### src/rtl/riscv_mdu_pkg.sv
// riscv_mdu_pkg: shared types and decode helpers for the riscv_mdu block.
//   mdu_op_e    : RV32M funct3 encodings
//   mdu_state_e : controller states (IDLE, CALC, DONE)
//   is_signed_a / is_signed_b / is_div : operand signedness and divide decode
package riscv_mdu_pkg;

    typedef enum logic [2:0] {
        OP_MUL    = 3'b000,
        OP_MULH   = 3'b001,
        OP_MULHSU = 3'b010,
        OP_MULHU  = 3'b011,
        OP_DIV    = 3'b100,
        OP_DIVU   = 3'b101,
        OP_REM    = 3'b110,
        OP_REMU   = 3'b111
    } mdu_op_e;

    typedef enum logic [1:0] {
        IDLE = 2'd0,
        CALC = 2'd1,
        DONE = 2'd2
    } mdu_state_e;

    function automatic logic is_signed_a(input mdu_op_e op);
        return op inside {OP_MULH, OP_MULHSU, OP_DIV, OP_REM};
    endfunction

    function automatic logic is_signed_b(input mdu_op_e op);
        return op inside {OP_MULH, OP_DIV, OP_REM};
    endfunction

    function automatic logic is_div(input mdu_op_e op);
        return op[2];
    endfunction

endpackage

### src/rtl/riscv_mdu_iter_step.sv
// mdu_iter_step: one combinational iteration on the 2*XLEN accumulator.
//   Multiply: acc = {partial_hi, multiplier_lo}; adds opnd (multiplicand) to the
//             high half when the current multiplier bit is set, then shifts right.
//   Divide  : acc = {remainder, dividend_bits}; shifts left one bit, subtracts
//             opnd (divisor) when it fits, and shifts the quotient bit in.
// Ports: div (divide select, only with RISCV_MDU_DIV_EN), acc, opnd, acc_next.
// Macro RISCV_MDU_DIV_EN: when undefined the divide step is not built.
module mdu_iter_step #(
    parameter int XLEN = 32
) (
`ifdef RISCV_MDU_DIV_EN
    input  logic                div,
`endif
    input  logic [2*XLEN-1:0]   acc,
    input  logic [XLEN-1:0]     opnd,
    output logic [2*XLEN-1:0]   acc_next
);

    logic [XLEN:0] mul_sum;

    always_comb begin
        // Extra carry bit so the add never loses its top bit before the shift.
        mul_sum  = {1'b0, acc[2*XLEN-1:XLEN]} + (acc[0] ? {1'b0, opnd} : '0);
        acc_next = {mul_sum, acc[XLEN-1:1]};
`ifdef RISCV_MDU_DIV_EN
        if (div) begin
            acc_next = div_step(acc, opnd);
        end
`endif
    end

`ifdef RISCV_MDU_DIV_EN
    function automatic logic [2*XLEN-1:0] div_step(input logic [2*XLEN-1:0] a,
                                                   input logic [XLEN-1:0]   d);
        logic [XLEN:0]   rem_shift;
        logic [XLEN:0]   diff;
        logic            ge;
        logic [XLEN-1:0] new_rem;
        // Remainder is always below the divisor, so the shifted value fits XLEN+1 bits.
        rem_shift = a[2*XLEN-1:XLEN-1];
        ge        = rem_shift >= {1'b0, d};
        diff      = rem_shift - {1'b0, d};
        new_rem   = ge ? diff[XLEN-1:0] : rem_shift[XLEN-1:0];
        return {new_rem, a[XLEN-2:0], ge};
    endfunction
`endif

endmodule

### src/rtl/riscv_mdu.sv
// riscv_mdu: iterative RV32M multiply/divide unit (shift-add / restoring divide).
//   clk, rst (async, active-high)
//   start, op[2:0] (funct3), A (rs1), B (rs2)  : request, captured on acceptance
//   busy, done, ALUout, illegal                : status and result
// Handshake: a request is accepted on a rising edge where start=1 and busy=0;
// busy stays high from the next cycle through the done cycle, starts seen while
// busy are dropped. done is a one-cycle pulse with ALUout valid; ALUout holds
// until the next accepted request.
// Macro RISCV_MDU_DIV_EN: defined builds all eight ops; undefined builds the
// multiply-only subset where divide ops complete at once with illegal=1.
import riscv_mdu_pkg::*;

module riscv_mdu #(
    parameter int XLEN = 32
) (
    input  logic            clk,
    input  logic            rst,
    input  logic            start,
    input  logic [2:0]      op,
    input  logic [XLEN-1:0] A,
    input  logic [XLEN-1:0] B,
    output logic            busy,
    output logic            done,
    output logic [XLEN-1:0] ALUout,
    output logic            illegal
);

    localparam int CW = $clog2(XLEN);

    mdu_state_e         state, state_next;
    mdu_op_e            op_in;
    logic [CW-1:0]      cnt;
    logic [2*XLEN-1:0]  acc, acc_next, prod;
    logic [XLEN-1:0]    opnd, mag_a, mag_b, fast_res, res_final;
    logic               neg_a, neg_b, neg_a_in, neg_b_in, mul_lo_q;
    logic               accept, fast, last_step;
`ifdef RISCV_MDU_DIV_EN
    localparam logic [XLEN-1:0] MOST_NEG = {1'b1, {(XLEN-1){1'b0}}};
    logic               div_q, rem_q;
    logic [XLEN-1:0]    quot, rem, q_fix, r_fix;
`else
    logic               op_ill, ill_q;
`endif

    assign op_in     = mdu_op_e'(op);
    assign accept    = (state == IDLE) && start;
    assign last_step = (cnt == CW'(XLEN - 1));

    mdu_iter_step #(.XLEN(XLEN)) u_step (
`ifdef RISCV_MDU_DIV_EN
        .div      (div_q),
`endif
        .acc      (acc),
        .opnd     (opnd),
        .acc_next (acc_next)
    );

    // Operand magnitudes and the fast-path (special case / illegal) decode.
    always_comb begin
        neg_a_in = is_signed_a(op_in) & A[XLEN-1];
        neg_b_in = is_signed_b(op_in) & B[XLEN-1];
        mag_a    = neg_a_in ? -A : A;
        mag_b    = neg_b_in ? -B : B;
        fast     = 1'b0;
        fast_res = '0;
`ifdef RISCV_MDU_DIV_EN
        if (is_div(op_in) && (B == '0)) begin
            fast     = 1'b1;
            fast_res = op[1] ? A : '1;           // op[1] selects REM/REMU
        end else if ((op_in == OP_DIV || op_in == OP_REM) && A == MOST_NEG && B == '1) begin
            fast     = 1'b1;
            fast_res = op[1] ? '0 : A;
        end
`else
        op_ill = is_div(op_in);
        fast   = op_ill;
`endif
    end

    // Sign correction of the last step's accumulator, written on entry to DONE.
    always_comb begin
        prod      = (neg_a ^ neg_b) ? -acc_next : acc_next;
        res_final = mul_lo_q ? prod[XLEN-1:0] : prod[2*XLEN-1:XLEN];
`ifdef RISCV_MDU_DIV_EN
        quot  = acc_next[XLEN-1:0];
        rem   = acc_next[2*XLEN-1:XLEN];
        q_fix = (neg_a ^ neg_b) ? -quot : quot;
        r_fix = neg_a ? -rem : rem;          // remainder follows the dividend
        if (div_q) begin
            res_final = rem_q ? r_fix : q_fix;
        end
`endif
    end

    always_ff @(posedge clk or posedge rst) begin
        if (rst) begin
            state <= IDLE;
        end else begin
            state <= state_next;
        end
    end

    always_comb begin
        state_next = state;
        case (state)
            IDLE:    if (start) state_next = fast ? DONE : CALC;
            CALC:    if (last_step) state_next = DONE;
            DONE:    state_next = IDLE;
            default: state_next = IDLE;
        endcase
    end

    always_ff @(posedge clk or posedge rst) begin
        if (rst) begin
            cnt      <= '0;
            acc      <= '0;
            opnd     <= '0;
            neg_a    <= 1'b0;
            neg_b    <= 1'b0;
            mul_lo_q <= 1'b0;
            ALUout   <= '0;
`ifdef RISCV_MDU_DIV_EN
            div_q    <= 1'b0;
            rem_q    <= 1'b0;
`else
            ill_q    <= 1'b0;
`endif
        end else if (accept) begin
            cnt      <= '0;
            neg_a    <= neg_a_in;
            neg_b    <= neg_b_in;
            mul_lo_q <= (op_in == OP_MUL);
            acc      <= {{XLEN{1'b0}}, mag_b};
            opnd     <= mag_a;
`ifdef RISCV_MDU_DIV_EN
            div_q    <= is_div(op_in);
            rem_q    <= op[1];
            if (is_div(op_in)) begin
                acc  <= {{XLEN{1'b0}}, mag_a};
                opnd <= mag_b;
            end
`else
            ill_q    <= op_ill;
`endif
            if (fast) begin
                ALUout <= fast_res;
            end
        end else if (state == CALC) begin
            acc <= acc_next;
            cnt <= cnt + 1'b1;
            if (last_step) begin
                ALUout <= res_final;
            end
        end
    end

    assign busy = (state != IDLE);
    assign done = (state == DONE);
`ifdef RISCV_MDU_DIV_EN
    assign illegal = 1'b0;
`else
    assign illegal = done & ill_q;
`endif

endmodule
### config.mk
export PLATFORM = asap7
export DESIGN_NAME = riscv_mdu
export DESIGN_NICKNAME = d
export VERILOG_FILES = /design/src/rtl/riscv_mdu_pkg.sv /design/src/rtl/riscv_mdu_iter_step.sv /design/src/rtl/riscv_mdu.sv
export SDC_FILE = /design/constraint.sdc
export NUM_CORES = 1
export LEC_CHECK = 0
export BUFFER_PORTS_ARGS = -buffer_cell BUFx2_ASAP7_75t_R
export CAP_MARGIN = 0
export CORE_MARGIN = 1.2
export CORE_UTILIZATION = 30
export CORNER = TC
export CTS_CLUSTER_DIAMETER = 10
export DETAILED_ROUTE_END_ITERATION = 8
export MAX_ROUTING_LAYER = M5
export PLACE_DENSITY_LB_ADDON = 0.05
export SYNTH_ARGS = -nofsm -noshare
export SYNTH_HDL_FRONTEND = slang
export SYNTH_SLANG_ARGS = --single-unit
### constraint.sdc
# times in ps, capacitances in fF
create_clock -name clk -period 1215 [get_ports clk]
set_input_delay 121.5 -clock clk [delete_from_list [all_inputs] [get_ports clk]]
set_output_delay 121.5 -clock clk [all_outputs]
set_load 1 [all_outputs]
==> results of run 1 <==
## per-stage QoR
stage	cells	power, mW	utilization (%)	cell area, um2	hold WS [ps]
detailed placement	1903	1.25	32.3	211	59.8
floorplan	1685	1.15	-	205	56.0
CTS	1934	1.44	33.4	218	46.7
global placement	1903	1.25	32.3	211	60.0
global route	1935	1.49	33.5	218	46.1
finish	1935	1.43	33.5	218	49.4
## registers in the layout (all words and copies together), names as in the netlist
register  count
ALUout       32
acc          64
cnt           5
ill_q         1
mul_lo_q      1
neg_a         1
neg_b         1
opnd         32
state         2
## worst reg2reg max path: stages (launching register included)
cell,delay (ps)
DFFASRHQNx1_ASAP7_75t_R,71
BUFx6f_ASAP7_75t_R,40
INVx1_ASAP7_75t_R,115
OAI21x1_ASAP7_75t_R,63
OA211x2_ASAP7_75t_R,77
OA211x2_ASAP7_75t_R,41
OR5x1_ASAP7_75t_R,63
OA211x2_ASAP7_75t_R,48
AND4x1_ASAP7_75t_R,35
AND4x1_ASAP7_75t_R,42
AO21x1_ASAP7_75t_R,29
XNOR2x2_ASAP7_75t_R,29
AO221x1_ASAP7_75t_R,23
## Yosys cell counts (all sizes together) (42+ instances only)
master	n
XOR2	48
AO21	126
AND3	62
XNOR2	134
NOR2	53
OR3	120
DFFASRHQN	139
OAI21	64
NAND2	64
OA21	83
BUF	132
AOI21	42
OR2	70
INV	101
## cell type report
type / instances / area share (%)
Timing Repair Buffer: 115 / 4.18
Sequential cell: 139 / 24.1
Multi-Input combinational cell: 1174 / 60.5
Inverter: 101 / 2.04
Tie cell: 139 / 2.79
Clock inverter: 7 / 0.314
Clock buffer: 24 / 2.88
Tap cell: 236 / 3.15
## worst paths after layout
| path | from | endpoint | cells after the start |
|---|---|---|---|
| hold reg to reg | ill_q$_DFFE_PP0P_ | ill_q$_DFFE_PP0P_ | 1 |
| min in group clk | ill_q$_DFFE_PP0P_ | ill_q$_DFFE_PP0P_ | 1 |
| hold / removal | rst | ALUout[18]$_DFFE_PP0P_ | 2 |
| max in group asynchronous | rst | acc[39]$_DFFE_PP0P_ | 3 |
| setup / recovery | acc[0]$_DFFE_PP0P_ | ALUout[29]$_DFFE_PP0P_ | 12 |
| setup reg to reg | acc[0]$_DFFE_PP0P_ | ALUout[29]$_DFFE_PP0P_ | 12 |
## layout by cell type (no fill, tap or decap), types with 6 or more instances in the layout
cell type,Yosys,final
DFFASRHQNx1_ASAP7_75t_R,139,139
TIEHIx1_ASAP7_75t_R,1,139
XNOR2x2_ASAP7_75t_R,134,134
AO21x1_ASAP7_75t_R,126,126
OR3x1_ASAP7_75t_R,120,120
BUFx2_ASAP7_75t_R,127,107
INVx1_ASAP7_75t_R,101,100
OA21x2_ASAP7_75t_R,83,83
OR2x2_ASAP7_75t_R,70,70
OAI21x1_ASAP7_75t_R,64,64
NAND2x1_ASAP7_75t_R,64,64
AND3x1_ASAP7_75t_R,62,62
NOR2x1_ASAP7_75t_R,53,53
XOR2x2_ASAP7_75t_R,48,48
AOI21x1_ASAP7_75t_R,42,42
OR4x1_ASAP7_75t_R,39,39
AND2x2_ASAP7_75t_R,36,36
OR5x1_ASAP7_75t_R,32,32
OAI22x1_ASAP7_75t_R,31,31
AND4x1_ASAP7_75t_R,28,28
AO32x1_ASAP7_75t_R,24,24
MAJx2_ASAP7_75t_R,21,21
OA211x2_ASAP7_75t_R,18,18
BUFx16f_ASAP7_75t_R,0,16
AO33x2_ASAP7_75t_R,14,14
AOI211x1_ASAP7_75t_R,10,10
AND5x1_ASAP7_75t_R,10,10
AO221x1_ASAP7_75t_R,9,9
OA22x2_ASAP7_75t_R,6,6
AO211x2_ASAP7_75t_R,6,6
BUFx3_ASAP7_75t_R,5,6
## power by group
group / internal (mW) / leakage (nW) / switching, mW / total (mW)
logic: 0.482 / 127 / 0.461 / 0.943
registers: 0.190 / 22.9 / 0.114 / 0.304
clock network: 0.111 / 10.6 / 0.0680 / 0.179
## cell families (layout without fill, tap and decap cells)
family | after synthesis | after routing | synth area share (%)
AO/OA/AOI/OAI | 444 | 444 | 25.5
AND/OR/NAND/NOR | 526 | 526 | 24.7
XOR/XNOR | 182 | 182 | 14.7
adder cells (fa/ha/maj) | 22 | 22 | 1.49
buffers and inverters | 233 | 247 | 7.10
flip-flops | 139 | 139 | 26.5
other | 1 | 139 | 0.0220
## per-layer routing
metal  share of wire (%)  GRT usage, %  up-vias
M1                     -             -     5673
M6                     0             -        0
M2                    44          19.6     8911
M5                   2.2          1.74        0
M4                   3.5          1.51       99
M7                     0             -        -
M3                    50          16.8      471
==> impl_summary.md, run 1 <==
Run status
The flow ran to the end, and the final reports show no timing, DRC or antenna violations.

Layout
The area occupied by registers is 52.7 um2. The layout filler cell count is 3269. At the end of the flow, the number of nets in the layout was 1758. The combined area of the multi-input logic cells is 132 um2.

The repair_antennas step left the layout with diodes totalling 0. The area growth from synthesis to layout is 9.73%. Cells with a size suffix above 1 make up 34.9% of the layout.

Clock network
The number of instances resized during post-cts repair is 0. The tree is rooted in a BUFx8_ASAP7_75t_R. Post-CTS timing repair inserted 0 buffers for setup. The number of sinks handled by clock tree synthesis is 139. Clock tree synthesis inserted a total of 17 buffers. For the worst-skew pair, the clock arrives at the later sink with an insertion delay of 85 ps.

TritonCTS built the clock tree. The hold-fix buffer count after cts is 0. CTS built an H-tree with a depth of 4. The longest clock path from root to sink contains 2 buffers. Clock-pin slew was measured on the worst setup and hold paths at 13 ps.

Routing
Dividing the detail-routed via count by the number of cells gives 7.83. Dividing the detail-routed wire length by the instance count gives 2.82 um. The M4 wire length is 190 um. In the routed design, unresolved DRC markers number 0. Detailed routing placed a total of 2750 um of wire on M3.

The number of detailed-routing iterations run before antenna repair is 4. The total wire length is 5460 um. The via count is 15200. The number of DRC violations after detailed-routing iteration 0 is 275.

The number of antenna-violating nets in the routed design is 0. The detailed router put a total of 2400 um of wire on M2.

Floorplan
The floorplan step defined a die boundary enclosing 792 um2. The core outline area is 652 um2. For this configuration, the core starts out at a cell density of 30.5%. The floorplan has 94 rows. The number of top-level pins is 105.

The die boundary width is 28.1 um. Measured along the y axis, the die boundary spans 28.1 um.

Synth
By area the synthesized netlist is led by DFFASRHQNx1_ASAP7_75t_R, XNOR2x2_ASAP7_75t_R, AO21x1_ASAP7_75t_R. The sequential cell area fraction in the yosys report is 26.5%. Among all flip-flop cells after synthesis, the most frequent one is DFFASRHQNx1_ASAP7_75t_R. The post-synthesis cell type with the largest combined area is DFFASRHQNx1_ASAP7_75t_R. After synthesis, the share of flip-flops with an asynchronous set or reset is 100%. The area share of the leading cell type in the synthesized netlist is 26.5%. The synthesized instance count is 1547. The netlist area before placement is 199 um2.

The Yosys warning count is 1. The flip-flop and latch count after synthesis is 139. The post-synthesis cell type count is 40.

The mean cell area of the mapped netlist is 0.129 um2.

Power
Power spread over the standard cell area amounts to 6530 mW/mm2. Across the VDD grid, the largest voltage drop is 2870 uV. The analysis attributes to cell leakage a power of 160 nW.

Global routing
The number of global-route vias before repair was 13600. The pin count of the biggest net entering global routing is 128. Across every metal layer, demand over resource in global routing totals 10.6%. The global-route wire length before repair is 8120 um. After global routing the overflow that remains totals 0.

Worst setup path
The worst setup path is launched from a flop. Data arrives at the worst endpoint at 760 ps. The slowest library cell on the worst path is INVx1_ASAP7_75t_R. The kind of cell with the highest combined delay along the critical path is compound AO/OA/AOI/OAI gates. The largest stage delay on the critical path is 107 ps. The kind of end point of the critical path is a flop. The worst register-to-register path has a setup slack of 516 ps. In this run the worst path has a maximum fanout of 60. The total buffers and inverters traversed by the critical path is 2. The critical path is of the flop to flop type.

Among the stages of the critical path, the cell type that occurs most often is OA211x2_ASAP7_75t_R. The data required time of the critical path is 1276 ps. Traced cell by cell, the critical path runs through BUFx6f, INVx1, OAI21x1, OA211x2, OA211x2, OR5x1, OA211x2, AND4x1, AND4x1, AO21x1, XNOR2x2, AO221x1.

Placed design
The HPWL after detailed placement is 4020 um. The number of I/O port buffers is 104. At the placement stage, the worst setup path has a slack of 459 ps. The congestion estimate from routability-driven global placement came to 0.606.

Timing
Setup total negative slack on the finished layout was measured at 0 ps. The tightest slew margin relative to the limit is 17.3%. The clock arrives with 7.87 ps of skew. The worst path needs 699 ps of the cycle, external delays included. The transition at the pin with the smallest max-transition slack is 265 ps. The number of pins with negative max-slew slack in the final report is 0. The worst setup slack after layout is 516 ps. The final critical path takes up 57.6% of the cycle.

Setup violations remaining at the end of the flow were counted as 0. Setup repair after global routing left no endpoint under its margin. The final number of hold-violating endpoints is 0.

The fmax is 1430 MHz.

Worst hold path
The min-delay analysis places its worst path in the category input pin to async pin.

Flow run
The max-cap check violation count is 0.
(Power assumes the default switching activity.)
==> run 2, diff against run 1 <==
Settings changed: ABC_AREA from default to 1.
Clock period 1215 ps to 580 ps, I/O delays scaled along.
==> impl_summary.md, run 2 <==
Global routing
Global routing used 16.2% of the available M3 tracks. The pin count of the biggest net entering global routing is 94. The number of global-route vias before repair is 13800. The total overflow left after global routing is 0. Global routing consumed, on the M2 layer, 23.5% of the routing resources. After global routing, the most crowded layer is M2. The M4 global-route usage is 1.57%. The total global routing track utilization is 11.3%. The global-route wire length before repair is 8730 um.

Placed design
The number of placed instances, taps included, is 2172. The placed wire-length estimate is 4880 um. At the end of routability-driven placement, the weighted congestion stood at 0.638. The number of I/O port buffers is 104.

Clock network
Clock-pin slew was measured on the worst setup and hold paths at 14 ps. The cell at the root of the clock tree is BUFx8_ASAP7_75t_R. The clock insertion delay at the later pin of the skew report is 88 ps. The deepest level of the CTS H-tree is 4. The tree built by TritonCTS fans out to 139 sinks. The count of buffers added by post-CTS timing repair for setup is 0. The clock passes through at most 2 buffers.

TritonCTS built the clock tree. Clock tree synthesis inserted a total of 17 buffers.

Timing
Setup violations remaining at the end of the flow were counted as 0. The number of pins with negative max-slew slack in the final report is 0. Between clock sinks in the finished design, the worst skew comes to 13.1 ps. The final-layout setup total negative slack is 0 ps. Setup repair after global routing left no endpoint under its margin.

For the finished layout, the period the worst path requires is 557 ps. The final number of hold-violating endpoints is 1. The final critical path takes up 96.0% of the cycle. For the pin with the worst max-slew slack, the measured transition is 253 ps.

Headroom to the max-slew limit came out at 20.9%. The fmax is 1800 MHz. The final-layout worst hold slack is -1.87 ps.

Layout
The number of diodes added for antenna fixing is 0. The library cells used most frequently in the layout, excluding fill and tap cells, are INVx1_ASAP7_75t_R, NOR2x1_ASAP7_75t_R, NAND2x1_ASAP7_75t_R. The final instance count without filler cells is 2208. The leading cell type in the layout, fill and taps excluded is INVx1_ASAP7_75t_R. The largest registers in the layout are acc (64), ALUout (32), opnd (32). The layout overhead on the synthesized area is 12.7%. The flip-flop count of the largest register after layout is 64. Of the cells placed in the final design, the portion with a size suffix greater than 1 is 23.2%. The layout filler cell count is 3508.

The top register by number of flip-flops is acc. The net count reported at finish is 2025.

Synth
The sequential cell area fraction in the yosys report is 25.4%. For this run, the number of Yosys warnings is 1. For this run, asynchronously set or reset flops after synthesis account for 100%.

Summing every instance area after synthesis gives 207 um2. The leading register cell type out of synthesis is DFFASRHQNx1_ASAP7_75t_R. Counting distinct cell types in the post-synthesis netlist gives 45. Summed over its instances, the top area cell type makes up 25.4% of the synthesized netlist area. The commonest cells after synthesis are INVx1_ASAP7_75t_R, NOR2x1_ASAP7_75t_R, NAND2x1_ASAP7_75t_R.

The synthesized instance count is 1725. The most frequent cell after synthesis is INVx1_ASAP7_75t_R. In the post-synthesis netlist, the biggest area contributors are DFFASRHQNx1_ASAP7_75t_R, XOR2x2_ASAP7_75t_R, NOR2x1_ASAP7_75t_R. The synthesized design spends more area on one cell type than any other, namely DFFASRHQNx1_ASAP7_75t_R. A synthesized cell averages 0.120 um2.

Counting flops and latches in the post-synthesis netlist gives 139.

Worst setup path
The critical path starts at acc[0]$_DFFE_PP0P_. Across all register-to-register paths, the minimum setup slack is 23 ps. The critical path in this run is classified as flop to flop. The data required time of the critical path is 634 ps.

The most numerous cell type found on the critical path is NAND2x1_ASAP7_75t_R. The startpoint identified for the worst register-to-register timing path is acc[0]$_DFFE_PP0P_. The launching element type of the critical path is a flop. The slowest library cell on the worst path is DFFASRHQNx1_ASAP7_75t_R. In this run the critical register-to-register path is captured at ALUout[30]$_DFFE_PP0P_.

Walking the worst path, the cells encountered are BUFx10, NOR2x1, XOR2x2, NAND2x1, NOR2x1, NAND2x1, NOR2x1, OAI21x1, INVx1, OAI21x1, NAND2x1, NAND2x1, OAI21x1, NAND2x1, AOI21x1, AOI21x1, AOI21x1, OAI21x1. Data arrives at the worst endpoint at 611 ps. The depth of the most critical reg-to-reg path is 18. STA classifies the critical path endpoint as a flop. The critical path ends at ALUout[30]$_DFFE_PP0P_.

The largest single stage delay on the critical path is 65 ps. Along the worst path, the maximum fanout reaches 28.

Routing
The post-detailed-route wirelength per cell is 2.71 um. The number of DRC violations after detailed-routing iteration 0 is 256. The post-detailed-route via-to-cell ratio is 7.00. The number of antenna-violating nets in the routed design is 0. The via count is 15500. The final layout contains routed wiring with a total length of 5980 um.

For this run, design rule violations remaining after detail routing come to 0. Before antenna repair, the detailed router went through 3 iterations.

Power
Of the total power, the share spent switching nets is 50.7%. Summed over all cells, the static leakage comes to 166 nW. Sequential cells account for 18.5% of the total power. The internal power is 1.30 mW. The maximum resistive drop on vdd is 4980 uV. The portion of total power attributed to combinational logic is 67.1%. For this design the ratio of total power to cell area is 11300 mW/mm2. The power share of the clock group is 14.3%. In this run the power spent charging and discharging nets is 1.34 mW.

Floorplan
The number of placement rows is 96. The overall die area is 823 um2. The overall die height is 28.7 um. The starting density of the core is 30.5%.

The floorplan step defined a core boundary enclosing 680 um2. Measured along the x axis, the die boundary spans 28.7 um. For this design the top-level I/O count stands at 105.

Worst hold path
The path type of the worst min-delay path is input pin to async pin.

Run status
The final reports fail on hold timing. The run finished, with violations left.

Flow run
The max-cap check violation count is 0.
[run 2: per-stage QoR]
step / setup slack (ps) / cell area (um2) / utilization (%) / total power, mW
2_1_floorplan: 57.4 / 213 / - / 2.01
3_3_place_gp: 35.8 / 225 / 33.1 / 2.28
3_5_place_dp: 30.3 / 225 / 33.1 / 2.28
4_1_cts: 13.2 / 234 / 34.3 / 2.67
5_1_grt: 2.87 / 234 / 34.4 / 2.76
6_report: 23.3 / 234 / 34.4 / 2.64
[run 2: metal layers]
layer  share of wire (%)  wire length, um
M2                    49             2920
M5                   1.4               86
M6                     0                0
M7                     0                0
M4                   4.3              258
M3                    45             2720
[run 2: what timing repair did]
| item | 4_1_cts | 5_1_grt |
|---|---|---|
| hold endpoints to repair | 5 | 0 |
| gates resized for setup | 0 | 1 |
| hold buffers | 4 | 0 |
| endpoints found under the setup margin | 0 | 4 |
[run 2: power groups by stage]
stage	clock (mW)	combinational, mW	sequential [mW]
after floorplan	0	1.55	0.466
after global placement	0	1.78	0.496
after detailed placement	0	1.79	0.495
after CTS	0.387	1.79	0.490
after global routing	0.396	1.87	0.500
final	0.379	1.78	0.490
[run 2: how the worst min path moves through the flow]
stage,slack (ps),to,start,depth (start not counted)
5_1_grt,1,opnd[13]$_DFFE_PP0P_,rst,2
3_3_place_gp,58,ALUout[21]$_DFFE_PP0P_,ALUout[21]$_DFFE_PP0P_,1
4_1_cts,4,opnd[9]$_DFFE_PP0P_,rst,2
2_1_floorplan,55,ALUout[21]$_DFFE_PP0P_,ALUout[21]$_DFFE_PP0P_,1
3_5_place_dp,57,ALUout[21]$_DFFE_PP0P_,ALUout[21]$_DFFE_PP0P_,1
6_report,-2,opnd[13]$_DFFE_PP0P_,rst,2
[run 2: layout make-up]
type	instances	area, um2	area share [%]
Multi-Input combinational cell	1246	137	58.5
Sequential cell	139	52.7	22.5
Inverter	278	12.4	5.30
Timing Repair Buffer	133	10.5	4.48
Tap cell	241	7.03	3.01
Tie cell	139	6.08	2.60
Clock buffer	18	5.48	2.35
Clock inverter	14	2.78	1.19
[run 2: cell families after synthesis]
group           synth area share [%]
simple gates                    29.7
compound gates                  25.2
buf+inv                         8.63
xor+xnor                        10.9
flops                           25.4
fa+ha+maj                     0.0984
other cells                   0.0211
[run 2: worst max-delay path: cells and delay by family, from the launching register on]
kind | cells | cell delay [ps]
simple gates | 8 | 219
buf+inv | 2 | 60
xor+xnor | 1 | 42
compound gates | 7 | 114
flops | 1 | 65
==> run 3, diff against run 2 <==
Settings changed: REMOVE_ABC_BUFFERS from default to 1.
==> impl_summary.md, run 3 (same netlist as run 2, synthesis figures left out) <==
Worst setup path
The worst setup path is of the flop to flop kind. STA puts the critical path data arrival time at 616 ps. The maximum net fanout on the critical path is 14. Traced cell by cell, the critical path runs through BUFx3, BUFx6f, NOR2x2, XOR2x2, NOR2x2, AOI21x1, OAI21x1, XOR2x2, NOR3x1, AND2x2, NAND3x2, NOR2x2, AOI21x1, OAI21x1, NAND2x1, OAI21x1, NAND2x2. The depth of the most critical reg-to-reg path is 17. Together, buffers and inverters on the worst path number 2. The data required time of the critical path is 638 ps.

The cell type group with the largest total delay on the critical path is simple AND/OR/NAND/NOR gates. The largest stage delay on the critical path is 62 ps. The launching element type of the critical path is a flop. The startpoint identified for the worst register-to-register timing path is acc[0]$_DFFE_PP0P_.

The slowest library cell on the worst path is DFFASRHQNx1_ASAP7_75t_R. The endpoint of the most critical register-to-register path is ALUout[31]$_DFFE_PP0P_. For flop-to-flop paths, the worst setup slack is 22 ps. The kind of end point of the critical path is a flop.

Timing
Across all setup checks in the final design, the least slack found is 22.0 ps. The number of setup violations in the final report is 0. The final number of hold-violating endpoints is 0.

Counting I/O delays and the setup requirement, the final critical path takes 558 ps. In this run the tightest slew margin relative to its limit is 0.997%. The clock arrives with 14.1 ps of skew. The number of pins with negative max-slew slack in the final report is 0. The final critical path takes up 96.2% of the cycle.

The transition at the pin with the smallest max-transition slack is 317 ps. Static timing analysis puts the maximum clock frequency at 1790 MHz. Setup repair after global routing left no endpoint under its margin.

Layout
The register with the most flip-flops in the layout has 64 of them. The net count reported at finish is 2024. The finished cells cover 232 um2. Leaving out fill and tap cells, the most frequent cells in the layout are INVx1_ASAP7_75t_R, NOR2x1_ASAP7_75t_R, NAND2x1_ASAP7_75t_R. The number of diodes added for antenna fixing is 0. Once layout is complete, the cells apart from fillers number 2207.

The leading cell type in the layout, fill and taps excluded is INVx1_ASAP7_75t_R. The area growth from synthesis to layout is 12.0%. The top register by number of flip-flops is acc. The share of post-route cells with drive strength above 1 is 23.1%. The layout filler cell count is 3534.

In the final layout, the registers with the most flip-flops are acc (64), ALUout (32), opnd (32).

Worst hold path
The path type of the worst min-delay path is input pin to async pin.

Power
The power per unit of standard cell area is 11200 mW/mm2. The power share of the clock group is 14.2%. The design draws 2.60 mW. The leakage dissipation is 166 nW. The share of power burned in registers is 18.4%. Summed over all nets, the switching power comes to 1.29 mW.

Combinational logic burns 67.4% of the power. The maximum resistive drop on vdd is 3420 uV. In this run switching power makes up 49.7% of total power. Cell internal power was estimated by the tool at 1.31 mW.

Floorplan
The overall die area is 823 um2. Measured along the x axis, the die boundary spans 28.7 um. The overall die height is 28.7 um. The total area inside the core boundary comes to 680 um2. The number of placement rows is 96.

During I/O placement, the number of pins put on the boundary was 105. The starting density of the core is 30.5%.

Clock network
The cell at the root of the clock tree is BUFx8_ASAP7_75t_R. Once the clock tree was built, the resizer swapped 0 gates to a different size. TritonCTS built the clock tree. After clock tree synthesis, the clock-pin slew on the worst setup and hold paths is 13 ps. The longest clock path from root to sink contains 2 buffers.

The number of sinks handled by clock tree synthesis is 139. The deepest level of the CTS H-tree is 4. At the later pin of the worst-skew pair, clock insertion delay measures 90 ps.

TritonCTS created 17 clock buffers.

Routing
Summed over all layers, the routed wires come to 5790 um. The number of design rule violations left after detail routing is 0. The post-detailed-route via-to-cell ratio is 7.04. The post-detailed-route wirelength per cell is 2.62 um. The final route contains 15500 vias. The routed length on M2 is 2700 um. The detailed-routed wire length on M3 is 2700 um. The number of antenna-violating nets in the routed design is 0.

The M4 wire length is 287 um. The first detailed-routing pass took 4 iterations. The detailed router finished its first iteration with 304 violations.

Global routing
Entering global routing, the biggest net connects 95 pins. The total global routing track utilization is 11.0%. The number of global-route vias before repair is 14000. The global-route congestion overflow total is 0.

The first global-routing pass estimated 8510 um of wire.

Placed design
The congestion estimate from routability-driven global placement came to 0.632. The instance area at placement is 225 um2. Detailed placement ended at an HPWL of 4590 um.

In this run the tool buffered the top-level ports with 104 buffer cells. Before CTS, the worst setup slack after placement is 27.6 ps. The placed instance count is 2170.

Flow run
Across the run, the number of max-cap violations was 0.

Run status
The flow ran to the end, and the final reports show no timing, DRC or antenna violations.
==> run 3: cell types whose count changed in the layout (fill, tap and decap cells not counted) <==
cell / change
BUFx10_ASAP7_75t_R: +1
BUFx3_ASAP7_75t_R: +1
BUFx6f_ASAP7_75t_R: -1
CKINVDCx5p33_ASAP7_75t_R: -1
CKINVDCx6p67_ASAP7_75t_R: -3
CKINVDCx8_ASAP7_75t_R: -1
INVx3_ASAP7_75t_R: +3
INVx5_ASAP7_75t_R: +2
INVx6_ASAP7_75t_R: -2
NOR2x1_ASAP7_75t_R: +1
NOR2x2_ASAP7_75t_R: -1
==> run 3: cell type report <==
cell class                      instances  area (um2)  area share [%]
Clock buffer                           20        5.76            2.48
Clock inverter                         12        1.28           0.552
Inverter                              278        12.4            5.34
Multi-Input combinational cell       1246         137            58.9
Sequential cell                       139        52.7            22.7
Tap cell                              241        7.03            3.03
Tie cell                              139        6.08            2.62
Timing Repair Buffer                  132        10.3            4.45
==> run 3: worst reg2reg max path, stage delays in order (launching register included) <==
cell	delay, ps
DFFASRHQNx1_ASAP7_75t_R	62
BUFx3_ASAP7_75t_R	27
BUFx6f_ASAP7_75t_R	27
NOR2x2_ASAP7_75t_R	25
XOR2x2_ASAP7_75t_R	45
NOR2x2_ASAP7_75t_R	21
AOI21x1_ASAP7_75t_R	33
OAI21x1_ASAP7_75t_R	32
XOR2x2_ASAP7_75t_R	51
NOR3x1_ASAP7_75t_R	25
AND2x2_ASAP7_75t_R	35
NAND3x2_ASAP7_75t_R	28
NOR2x2_ASAP7_75t_R	22
AOI21x1_ASAP7_75t_R	30
OAI21x1_ASAP7_75t_R	20
NAND2x1_ASAP7_75t_R	16
OAI21x1_ASAP7_75t_R	18
NAND2x2_ASAP7_75t_R	12
==> run 3: worst max path at each step <==
stage	depth (start not counted)	from	endpoint	slack, ps
final	17	acc[0]$_DFFE_PP0P_	ALUout[31]$_DFFE_PP0P_	22
after global placement	17	acc[0]$_DFFE_PP0P_	ALUout[31]$_DFFE_PP0P_	25
after global routing	17	acc[0]$_DFFE_PP0P_	ALUout[31]$_DFFE_PP0P_	0.1
after detailed placement	17	acc[0]$_DFFE_PP0P_	ALUout[31]$_DFFE_PP0P_	28
after CTS	16	acc[0]$_DFFE_PP0P_	ALUout[27]$_DFFE_PP0P_	20
after floorplan	17	acc[0]$_DFFE_PP0P_	ALUout[31]$_DFFE_PP0P_	-225
==> run 3: metrics by stage <==
step	utilization, %	TNS, ps	hold slack, ps
2_1_floorplan	-	-9619	54.6
3_3_place_gp	33.1	0	58.3
6_report	34.1	0	4.23
4_1_cts	34.1	0	2.79
5_1_grt	34.1	0	3.64
3_5_place_dp	33.1	0	59.0
==> run 3: metal layers <==
metal | vias up | share of wire, % | global-route usage, %
M7 | - | 0 | -
M6 | 0 | 0 | -
M5 | 0 | 1.9 | 1.72
M4 | 92 | 5.0 | 1.74
M3 | 565 | 47 | 16.2
M2 | 8923 | 47 | 21.6
M1 | 5948 | - | -
==> run 3: power groups by stage <==
stage / combinational (mW) / sequential, mW / clock, mW
2_1_floorplan: 1.48 / 0.498 / 0
3_3_place_gp: 1.76 / 0.484 / 0
3_5_place_dp: 1.76 / 0.484 / 0
4_1_cts: 1.76 / 0.479 / 0.375
5_1_grt: 1.85 / 0.486 / 0.386
6_report: 1.75 / 0.477 / 0.369
==> run 3: timing repair <==
action / CTS / global route
setup buffers: 0 / 2
hold endpoints to repair: 7 / 0
setup endpoints to repair: 0 / 1
hold buffers: 3 / 0
